$ cat config.mk
export PLATFORM = asap7
export DESIGN_NAME = neokeon_theta_pi1_stage
export DESIGN_NICKNAME = d
export VERILOG_FILES = /design/src/rtl/neokeon_pkg.sv /design/src/rtl/neokeon_theta.sv /design/src/rtl/neokeon_theta_pi1_stage.sv
export SDC_FILE = /design/constraint.sdc
export NUM_CORES = 1
export LEC_CHECK = 0
export BUFFER_PORTS_ARGS = -buffer_cell BUFx4_ASAP7_75t_R
export CELL_PAD_IN_SITES_DETAIL_PLACEMENT = 1
export CELL_PAD_IN_SITES_GLOBAL_PLACEMENT = 1
export CORE_ASPECT_RATIO = 0.75
export CORE_UTILIZATION = 30
export CORNER = BC
export DETAILED_ROUTE_END_ITERATION = 8
export PLACE_DENSITY_LB_ADDON = 0.25
export SLEW_MARGIN = 10
export SYNTH_ARGS = -nofsm -noshare
export SYNTH_HDL_FRONTEND = slang
export SYNTH_SLANG_ARGS = --single-unit
$ cat constraint.sdc
# times in ps, capacitances in fF
create_clock -name clk -period 350 [get_ports clk]
set_clock_uncertainty 15 [all_clocks]
set_input_delay 87.5 -clock clk [delete_from_list [all_inputs] [get_ports clk]]
set_output_delay 87.5 -clock clk [all_outputs]
set_load 0.5 [all_outputs]
$ cat src/rtl/neokeon_pkg.sv
// Shared Neokeon definitions: round-constant table, word-slice view of the state, and rotations.
// Pulled in by both the Theta/Pi1 stage and the Theta combinational block.
package neokeon_pkg;

   typedef logic [31:0] word_t;

   // Index 0 is the most significant word, so a0 = [127:96] ... a3 = [31:0].
   typedef word_t [0:3] state_words_t;

   localparam int unsigned RC_COUNT = 17;

   localparam logic [7:0] RC_TABLE [RC_COUNT] = '{
      8'h80, 8'h1B, 8'h36, 8'h6C, 8'hD8, 8'hAB, 8'h4D, 8'h9A, 8'h2F,
      8'h5E, 8'hBC, 8'h63, 8'hC6, 8'h97, 8'h35, 8'h6A, 8'hD4
   };

   // Indices beyond the table return zero, so such rounds behave as if no constant is added.
   function automatic logic [7:0] rc_lookup(input logic [4:0] round);
      if (round < 5'd17) return RC_TABLE[round];
      return 8'h00;
   endfunction

   function automatic word_t rotl32(input word_t x, input int unsigned n);
      return (x << n) | (x >> (32 - n));
   endfunction

   function automatic word_t rotr32(input word_t x, input int unsigned n);
      return (x >> n) | (x << (32 - n));
   endfunction

   function automatic word_t thetaMix(input word_t t);
      return t ^ rotl32(t, 8) ^ rotr32(t, 8);
   endfunction

endpackage

$ cat src/rtl/neokeon_theta.sv
// Combinational Neokeon Theta(state, key). No clock; also usable by a decrypt key-schedule path.
import neokeon_pkg::*;

module neokeon_theta (
   input  logic [127:0] stateIn,
   input  logic [127:0] keyIn,
   output logic [127:0] stateOut
);

   state_words_t a;
   state_words_t k;
   word_t        t1;
   word_t        t2;

   always_comb begin
      a  = stateIn;
      k  = keyIn;
      t1 = thetaMix(a[0] ^ a[2]);
      a[1] = a[1] ^ t1;
      a[3] = a[3] ^ t1;
      a  = a ^ k;
      t2 = thetaMix(a[1] ^ a[3]);
      a[0] = a[0] ^ t2;
      a[2] = a[2] ^ t2;
      stateOut = a;
   end

endmodule

$ cat src/rtl/neokeon_theta_pi1_stage.sv
// Noekeon round front half (RC add, Theta, Pi1) into a two-entry elastic output buffer.
// Optional NEOKEON_DECRYPT_EN adds in_dec/out_dec and the decrypt ordering (Theta before RC).
import neokeon_pkg::*;

module neokeon_theta_pi1_stage (
   input  logic         clk,
   input  logic         rst,
   input  logic         in_valid,
   output logic         in_ready,
   input  logic [127:0] in_state,
   input  logic [127:0] in_key,
   input  logic [4:0]   in_round,
`ifdef NEOKEON_DECRYPT_EN
   input  logic         in_dec,
   output logic         out_dec,
`endif
   output logic         out_valid,
   input  logic         out_ready,
   output logic [127:0] out_state,
   output logic [4:0]   out_round
);

   typedef struct packed {
`ifdef NEOKEON_DECRYPT_EN
      logic         dec;
`endif
      logic [4:0]   round;
      logic [127:0] state;
   } stage_word_t;

   logic         isDec;
   word_t        rcWord;
   state_words_t preTheta;
   logic [127:0] postTheta;
   state_words_t mixed;
   state_words_t piOut;

   stage_word_t  newWord;
   stage_word_t  mWord;
   stage_word_t  sWord;
   logic         mValid;
   logic         sValid;
   logic         accept;
   logic         pop;

`ifdef NEOKEON_DECRYPT_EN
   assign isDec = in_dec;
`else
   assign isDec = 1'b0;
`endif

   assign rcWord = {24'h000000, rc_lookup(in_round)};

   // One Theta instance serves both orderings; RC is added before it (encrypt) or after it (decrypt).
   always_comb begin
      preTheta = in_state;
      if (!isDec) preTheta[0] = preTheta[0] ^ rcWord;
   end

   neokeon_theta uTheta (
      .stateIn  (preTheta),
      .keyIn    (in_key),
      .stateOut (postTheta)
   );

   always_comb begin
      mixed = postTheta;
      if (isDec) mixed[0] = mixed[0] ^ rcWord;
      piOut[0] = mixed[0];
      piOut[1] = rotl32(mixed[1], 1);
      piOut[2] = rotl32(mixed[2], 5);
      piOut[3] = rotl32(mixed[3], 2);
   end

   always_comb begin
      newWord       = '0;
      newWord.state = piOut;
      newWord.round = in_round;
`ifdef NEOKEON_DECRYPT_EN
      newWord.dec   = in_dec;
`endif
   end

   assign accept = in_valid && !sValid;
   assign pop    = mValid && out_ready;

   // S only fills when M is occupied and not draining, so it always holds the younger word.
   always_ff @(posedge clk) begin
      if (rst) begin
         mValid <= 1'b0;
         sValid <= 1'b0;
         mWord  <= '0;
         sWord  <= '0;
      end else if (pop && sValid) begin
         mWord  <= sWord;
         sValid <= 1'b0;
      end else if (accept && (!mValid || pop)) begin
         mWord  <= newWord;
         mValid <= 1'b1;
      end else if (accept) begin
         sWord  <= newWord;
         sValid <= 1'b1;
      end else if (pop) begin
         mValid <= 1'b0;
      end
   end

   assign in_ready  = !sValid;
   assign out_valid = mValid;
   assign out_state = mWord.state;
   assign out_round = mWord.round;
`ifdef NEOKEON_DECRYPT_EN
   assign out_dec   = mWord.dec;
`endif

endmodule

==> results of run 1 <==
power groups by stage:
| stage | Clock, mW | Sequential, mW | Combinational (mW) |
|---|---|---|---|
| detailed placement | 0 | 1.54 | 2.43 |
| global route | 0.938 | 1.51 | 2.50 |
| CTS | 0.906 | 1.50 | 2.43 |
| finish | 0.899 | 1.50 | 2.41 |
| floorplan | 0 | 1.52 | 1.85 |
| global placement | 0 | 1.54 | 2.41 |
cell type report:
class,count,area (µm²),share of cell area [%]
Multi-Input combinational cell,1201,158,52.4
Sequential cell,268,78.1,25.9
Timing Repair Buffer,443,45.5,15.1
Inverter,169,7.45,2.47
Tap cell,231,6.74,2.23
Clock buffer,24,5.89,1.95
Clock inverter,3,0.219,0.0724
sequential cells by signal, summed over array words and instances (netlist names):
| name | flops |
|---|---|
| out_round | 5 |
| out_valid | 1 |
| sWord | 133 |
| out_state | 128 |
| sValid | 1 |
routing by layer:
metal | share of wire [%] | wire length (µm)
M2 | 39 | 2970
M3 | 46 | 3490
M6 | 0 | 0
M4 | 8.4 | 632
M7 | 0 | 0
M5 | 6.0 | 451
final timing paths:
check	start	endpoint	slack, ps	depth (start not counted)
max	in_round[1]	out_state[8]$_SDFFE_PP0P_	78	8
min	sWord[4]$_SDFFE_PP0P_	sWord[4]$_SDFFE_PP0P_	26	1
max reg2reg	sValid$_SDFFE_PP0P_	sWord[17]$_SDFFE_PP0P_	96	5
min reg2reg	sWord[4]$_SDFFE_PP0P_	sWord[4]$_SDFFE_PP0P_	26	1
stage by stage:
stage | hold slack, ps | instance area (µm²) | setup WS (ps)
finish | 25.6 | 302 | 77.7
global route | 24.3 | 302 | 72.5
CTS | 24.1 | 302 | 84.3
detailed placement | 24.7 | 296 | 16.0
global placement | 24.9 | 296 | 19.0
floorplan | 23.6 | 253 | 63.3
cell usage after synthesis, types with 10 or more instances:
master | instances | area [µm²]
OAI21x1 | 10 | 1.17
AND2x2 | 14 | 1.22
OA22x2 | 116 | 16.9
AO21x1 | 108 | 9.45
OA21x2 | 53 | 5.41
AO221x1 | 13 | 1.90
XNOR2x2 | 387 | 62.1
OA211x2 | 27 | 3.15
BUFx3 | 11 | 0.962
INVx1 | 165 | 7.22
AND3x1 | 35 | 3.06
XOR2x2 | 53 | 8.50
AOI21x1 | 96 | 11.2
NAND2x1 | 32 | 2.80
BUFx2 | 99 | 7.22
OR3x1 | 36 | 3.15
OR2x2 | 18 | 1.57
DFFHQNx1 | 268 | 78.1
NOR2x1 | 64 | 5.60
OAI22x1 | 90 | 13.1
worst max-delay path, delay by kind of cell:
| family | cells | cell delay, ps |
|---|---|---|
| buf+inv | 2 | 56 |
| xor+xnor | 2 | 65 |
| compound gates | 4 | 87 |
logic make-up (layout without fill, tap and decap cells):
kind of cell	after synthesis	in the layout
AO/OA/AOI/OAI	536	536
XOR/XNOR	443	443
buffers and inverters	288	639
flip-flops	268	268
AND/OR/NAND/NOR	221	221
adder cells (fa/ha/maj)	1	1
==> flow_metrics.tcl, run 1 <==
set metrics [dict create \
    antenna_cells 0 \
    die_area_um2 964 \
    slew_headroom_pct 61.2 \
    syn_nets 2022 \
    utilization_pct 36.3 \
    synth_compound_area_share_pct 26.3 \
    timing.max_cap.violations 0 \
    tns_ps 0 \
    postCtsSetupBuffers 0 \
    final_common_cell "BUFx4" \
    combPwrFrac_pct 50.1 \
    coreArea_um2 832 \
    p_per_area_nw_per_um2 15900 \
    drtIter0Drc 281 \
    busiest_layer "M2" \
    swShare_pct 32.0 \
    worst-path-max-fanout 13 \
    ys_seq_area_share_pct 30.9 \
    drtAntennaViolNets 0 \
    critPathLaunchType "input port" \
    critPathCaptureType "register" \
    pwr-share-clk_pct 18.7 \
    numCtsBuffers 16 \
    p_int_mw 3.26 \
    cp_data_required_time_ps 385 \
    wl_per_cell_um 3.22 \
    yosys.area_share.simple_pct 8.02 \
    area_delta_synth_final_pct 19.5 \
    maxSlewViolCount 0 \
    outcome "finished, final reports clean" \
    ys_types 44 \
    post-place-cells 2312 \
    detailed_place_hpwl_mm 6.07 \
    die_w_um 35.5 \
    cts_tree "done" \
    drc 0 \
    root_buffer "BUFx8" \
    crit_chain "BUFx4 -> INVx1 -> OA211x2 -> AO21x1 -> AO21x1 -> XOR2x2 -> XNOR2x2 -> OAI22x1" \
    min_period_over_period_pct 77.8 \
    cts.repair.resized 0 \
    place.gp.congestion 0.568 \
    dieHeight_um 27.1 \
    grt_overflow 0 \
    slowest_stage "XOR2x2" \
    cts.path.max_buffers 3 \
    fill_cells 4533 \
    dr_total_vias 17400 \
    rows 92 \
    syn_inst 1757 \
    ys_ff_latch 268 \
    start_util_pct 30.4 \
    max_freq_ghz 3.67 \
    ys_warn_count 1 \
    arrival_ps 307 \
    period_minus_slack_ps 272 \
    nNetsFinal 2364 \
    m3_usage_pct 18.2 \
    portBuffers 399 \
    synth.cell_area_um2 253 \
    finalHoldViolations 0 \
    clock_sinks 268 \
    use_m2_pct 20.1 \
    grt_max_degree 60 \
    grt_pass1_wl_mm 10.8 \
    grtUsagem4_pct 3.52 \
    synth-main-ff-cell "DFFHQNx1" \
    clk_latency_ps 67 \
    htree_levels 1 \
    io-pin-count 400 \
    synth_fa_ha_area_share_pct 0.0519 \
    crit_path_frequent_cell "AO21x1" \
    rsz0062_at_grt "no" \
    path_class "input port to register" \
    clk_pin_slew_worst_paths_ps 14 \
    totalWireLength_mm 7.54 \
    cpPeakStageDelay_ps 37 \
    via_per_inst 7.45 \
    layout.cells.most_common_list "BUFx4, XNOR2x2, DFFHQNx1, INVx1, OA22x2" \
    worst_slew_pin_slew_ps 124 \
    hold_buffers 0 \
    finalSetupViolCount 0 \
    p_total_mw 4.80 \
    ir_drop_uv 4170 \
    dr.pass1.iters 4 \
    power.switching_mw 1.54 \
    hp-class "register to register" \
    stdcell_count 2339 \
    drive_gt1_share_pct 55.1 \
    grt_pass1_vias 17100 \
    syn_area_per_cell_um2 0.144 \
    track_usage_pct 9.19 \
    p_seq_share_pct 31.2 \
    p_leak_nw 209 \
    synth_comb_area_leader "XOR/XNOR gates" \
    synthXorXnorAreaFrac_pct 28.1 \
    ys_async_sr_fraction_pct 0 \
]
No activity file was read; power rests on OpenSTA's default activity.
==> inputs of run 2 (changes only) <==
==> constraint.sdc (replaced) <==
# times in ps, capacitances in fF
create_clock -name clk -period 240 [get_ports clk]
set_clock_uncertainty 15 [all_clocks]
set_input_delay 60 -clock clk [delete_from_list [all_inputs] [get_ports clk]]
set_output_delay 60 -clock clk [all_outputs]
set_load 0.5 [all_outputs]
==> flow_metrics.tcl, run 2 (synthesis results as in run 1) <==
set metrics [dict create \
    timing.max_cap.violations 0 \
    rrSetupSlack_ps 11 \
    maxSlewViolCount 0 \
    path_class "register to register" \
    start_util_pct 30.4 \
    arrival_ps 265 \
    critPathCaptureType "register" \
    grtUsagem4_pct 3.90 \
    coreArea_um2 832 \
    drtAntennaViolNets 0 \
    finalSetupViolCount 0 \
    r2r-end "out_state[72]$_SDFFE_PP0P_" \
    grt_pass1_vias 18400 \
    via_per_inst 7.10 \
    use_m2_pct 20.7 \
    power.switching_mw 2.31 \
    drtIter0Drc 254 \
    r2r-start "sValid$_SDFFE_PP0P_" \
    cpPeakStageDelay_ps 49 \
    critPathLaunchType "register" \
    crit_chain "NAND2x1 -> AO21x1 -> NAND2x2 -> BUFx6f -> BUFx3 -> OA22x2 -> OAI22x1" \
    regMostFlops "sWord" \
    place.gp.congestion 0.576 \
    slowest_stage "DFFHQNx1" \
    clock_sinks 268 \
    root_buffer "BUFx8" \
    die_area_um2 964 \
    swShare_pct 31.3 \
    wl_per_cell_um 2.97 \
    drc 0 \
    detailed_place_hpwl_mm 6.39 \
    track_usage_pct 9.44 \
    rows 92 \
    dr.pass1.iters 4 \
    stdcell_count 2603 \
    hold_ws_ps 7.97 \
    p_leak_nw 230 \
    hp-class "input port to register" \
    finalHoldViolations 0 \
    p_seq_share_pct 29.7 \
    largest_reg_flops 133 \
    period_minus_slack_ps 229 \
    antenna_cells 0 \
    cp_data_required_time_ps 276 \
    layout.cells.most_common_list "BUFx4, XNOR2x2, BUFx3, DFFHQNx1, INVx1" \
    numCtsBuffers 16 \
    p_int_mw 5.07 \
    busiest_layer "M2" \
    outcome "finished, final reports clean" \
    hp-start "in_round[2]" \
    worst-path-max-fanout 32 \
    pwr-share-clk_pct 18.7 \
    die_w_um 35.5 \
    reg2reg_depth 7 \
    max_freq_ghz 4.36 \
    slew_headroom_pct 62.9 \
    area_delta_synth_final_pct 29.3 \
    combPwrFrac_pct 51.6 \
    p_per_area_nw_per_um2 22600 \
    totalWireLength_mm 7.73 \
    rsz0062_at_grt "no" \
    post-place-cells 2575 \
    dieHeight_um 27.1 \
    cts.repair.resized 0 \
    final_common_cell "BUFx4" \
    clk_pin_slew_worst_paths_ps 15 \
    htree_levels 1 \
    min_period_over_period_pct 95.6 \
    drive_gt1_share_pct 60.2 \
    grt_overflow 0 \
    io-pin-count 400 \
    ir_drop_uv 5950 \
    cts_tree "done" \
    nNetsFinal 2628 \
    worst_slew_pin_slew_ps 119 \
    min_to "sWord[130]$_SDFFE_PP0P_" \
    cts.path.max_buffers 3 \
    m3_usage_pct 18.8 \
    grt_max_degree 54 \
    clk_latency_ps 69 \
    dr_total_vias 18500 \
    hold-path-cell-count 2 \
    grt_pass1_wl_mm 11.2 \
    portBuffers 399 \
]
## run 2: per-stage QoR
stage / setup TNS (ps) / instance area (µm²) / power [mW] / setup slack (ps) / util, %
3_3_place_gp: -4532 / 320 / 6.06 / -38.0 / 38.5
4_1_cts: 0 / 327 / 7.44 / 6.59 / 39.3
2_1_floorplan: -151 / 254 / 4.92 / -7.80 / -
6_report: 0 / 327 / 7.38 / 10.6 / 39.3
3_5_place_dp: -4974 / 320 / 6.09 / -40.6 / 38.5
5_1_grt: 0 / 327 / 7.61 / 2.53 / 39.3
## run 2: worst max-delay path by stage
stage / startpoint / slack [ps] / cells past startpoint / to
4_1_cts: out_valid$_SDFFE_PP0P_ / 7 / 2 / out_valid
6_report: sValid$_SDFFE_PP0P_ / 11 / 7 / out_state[72]$_SDFFE_PP0P_
3_3_place_gp: in_round[1] / -38 / 8 / out_state[17]$_SDFFE_PP0P_
3_5_place_dp: in_round[1] / -41 / 8 / out_state[17]$_SDFFE_PP0P_
5_1_grt: sValid$_SDFFE_PP0P_ / 3 / 7 / out_state[72]$_SDFFE_PP0P_
2_1_floorplan: in_round[3] / -8 / 8 / out_state[74]$_SDFFE_PP0P_
## run 2: critical path: cells and delay by family (launching register included)
kind                   cells  cell delay, ps
AOI/OAI and AO/OA          3              58
buffers and inverters      2              47
DFF                        1              49
and+or+nand+nor            2              36
## run 2: power by group through the flow
stage               clock [mW]  sequential [mW]  combinational [mW]
finish                    1.38             2.19                3.81
global placement             0             2.25                3.81
floorplan                    0             2.22                2.71
CTS                       1.39             2.19                3.86
global route              1.44             2.20                3.97
detailed placement           0             2.25                3.84
## run 2: cell type report
| cell class | instances | area (µm²) |
|---|---|---|
| clock buffers | 24 | 6.33 |
| multi-input cells | 1201 | 158 |
| clock inverters | 3 | 0.248 |
| fillers | 4782 | 505 |
| flip-flops and latches | 268 | 78.1 |
| inverters | 169 | 7.51 |
| repair buffers | 707 | 69.6 |
| well taps | 231 | 6.74 |
## run 2: repair_timing
action / CTS / global route
setup buffers: 0 / 0
hold endpoints to repair: 1 / 0
hold buffers: 1 / 0
## run 2: per-layer routing
layer	share of wire, %	wire length [µm]
M2	40	3060
M3	46	3580
M4	8.9	690
M5	5.2	401
M6	0	0
M7	0	0
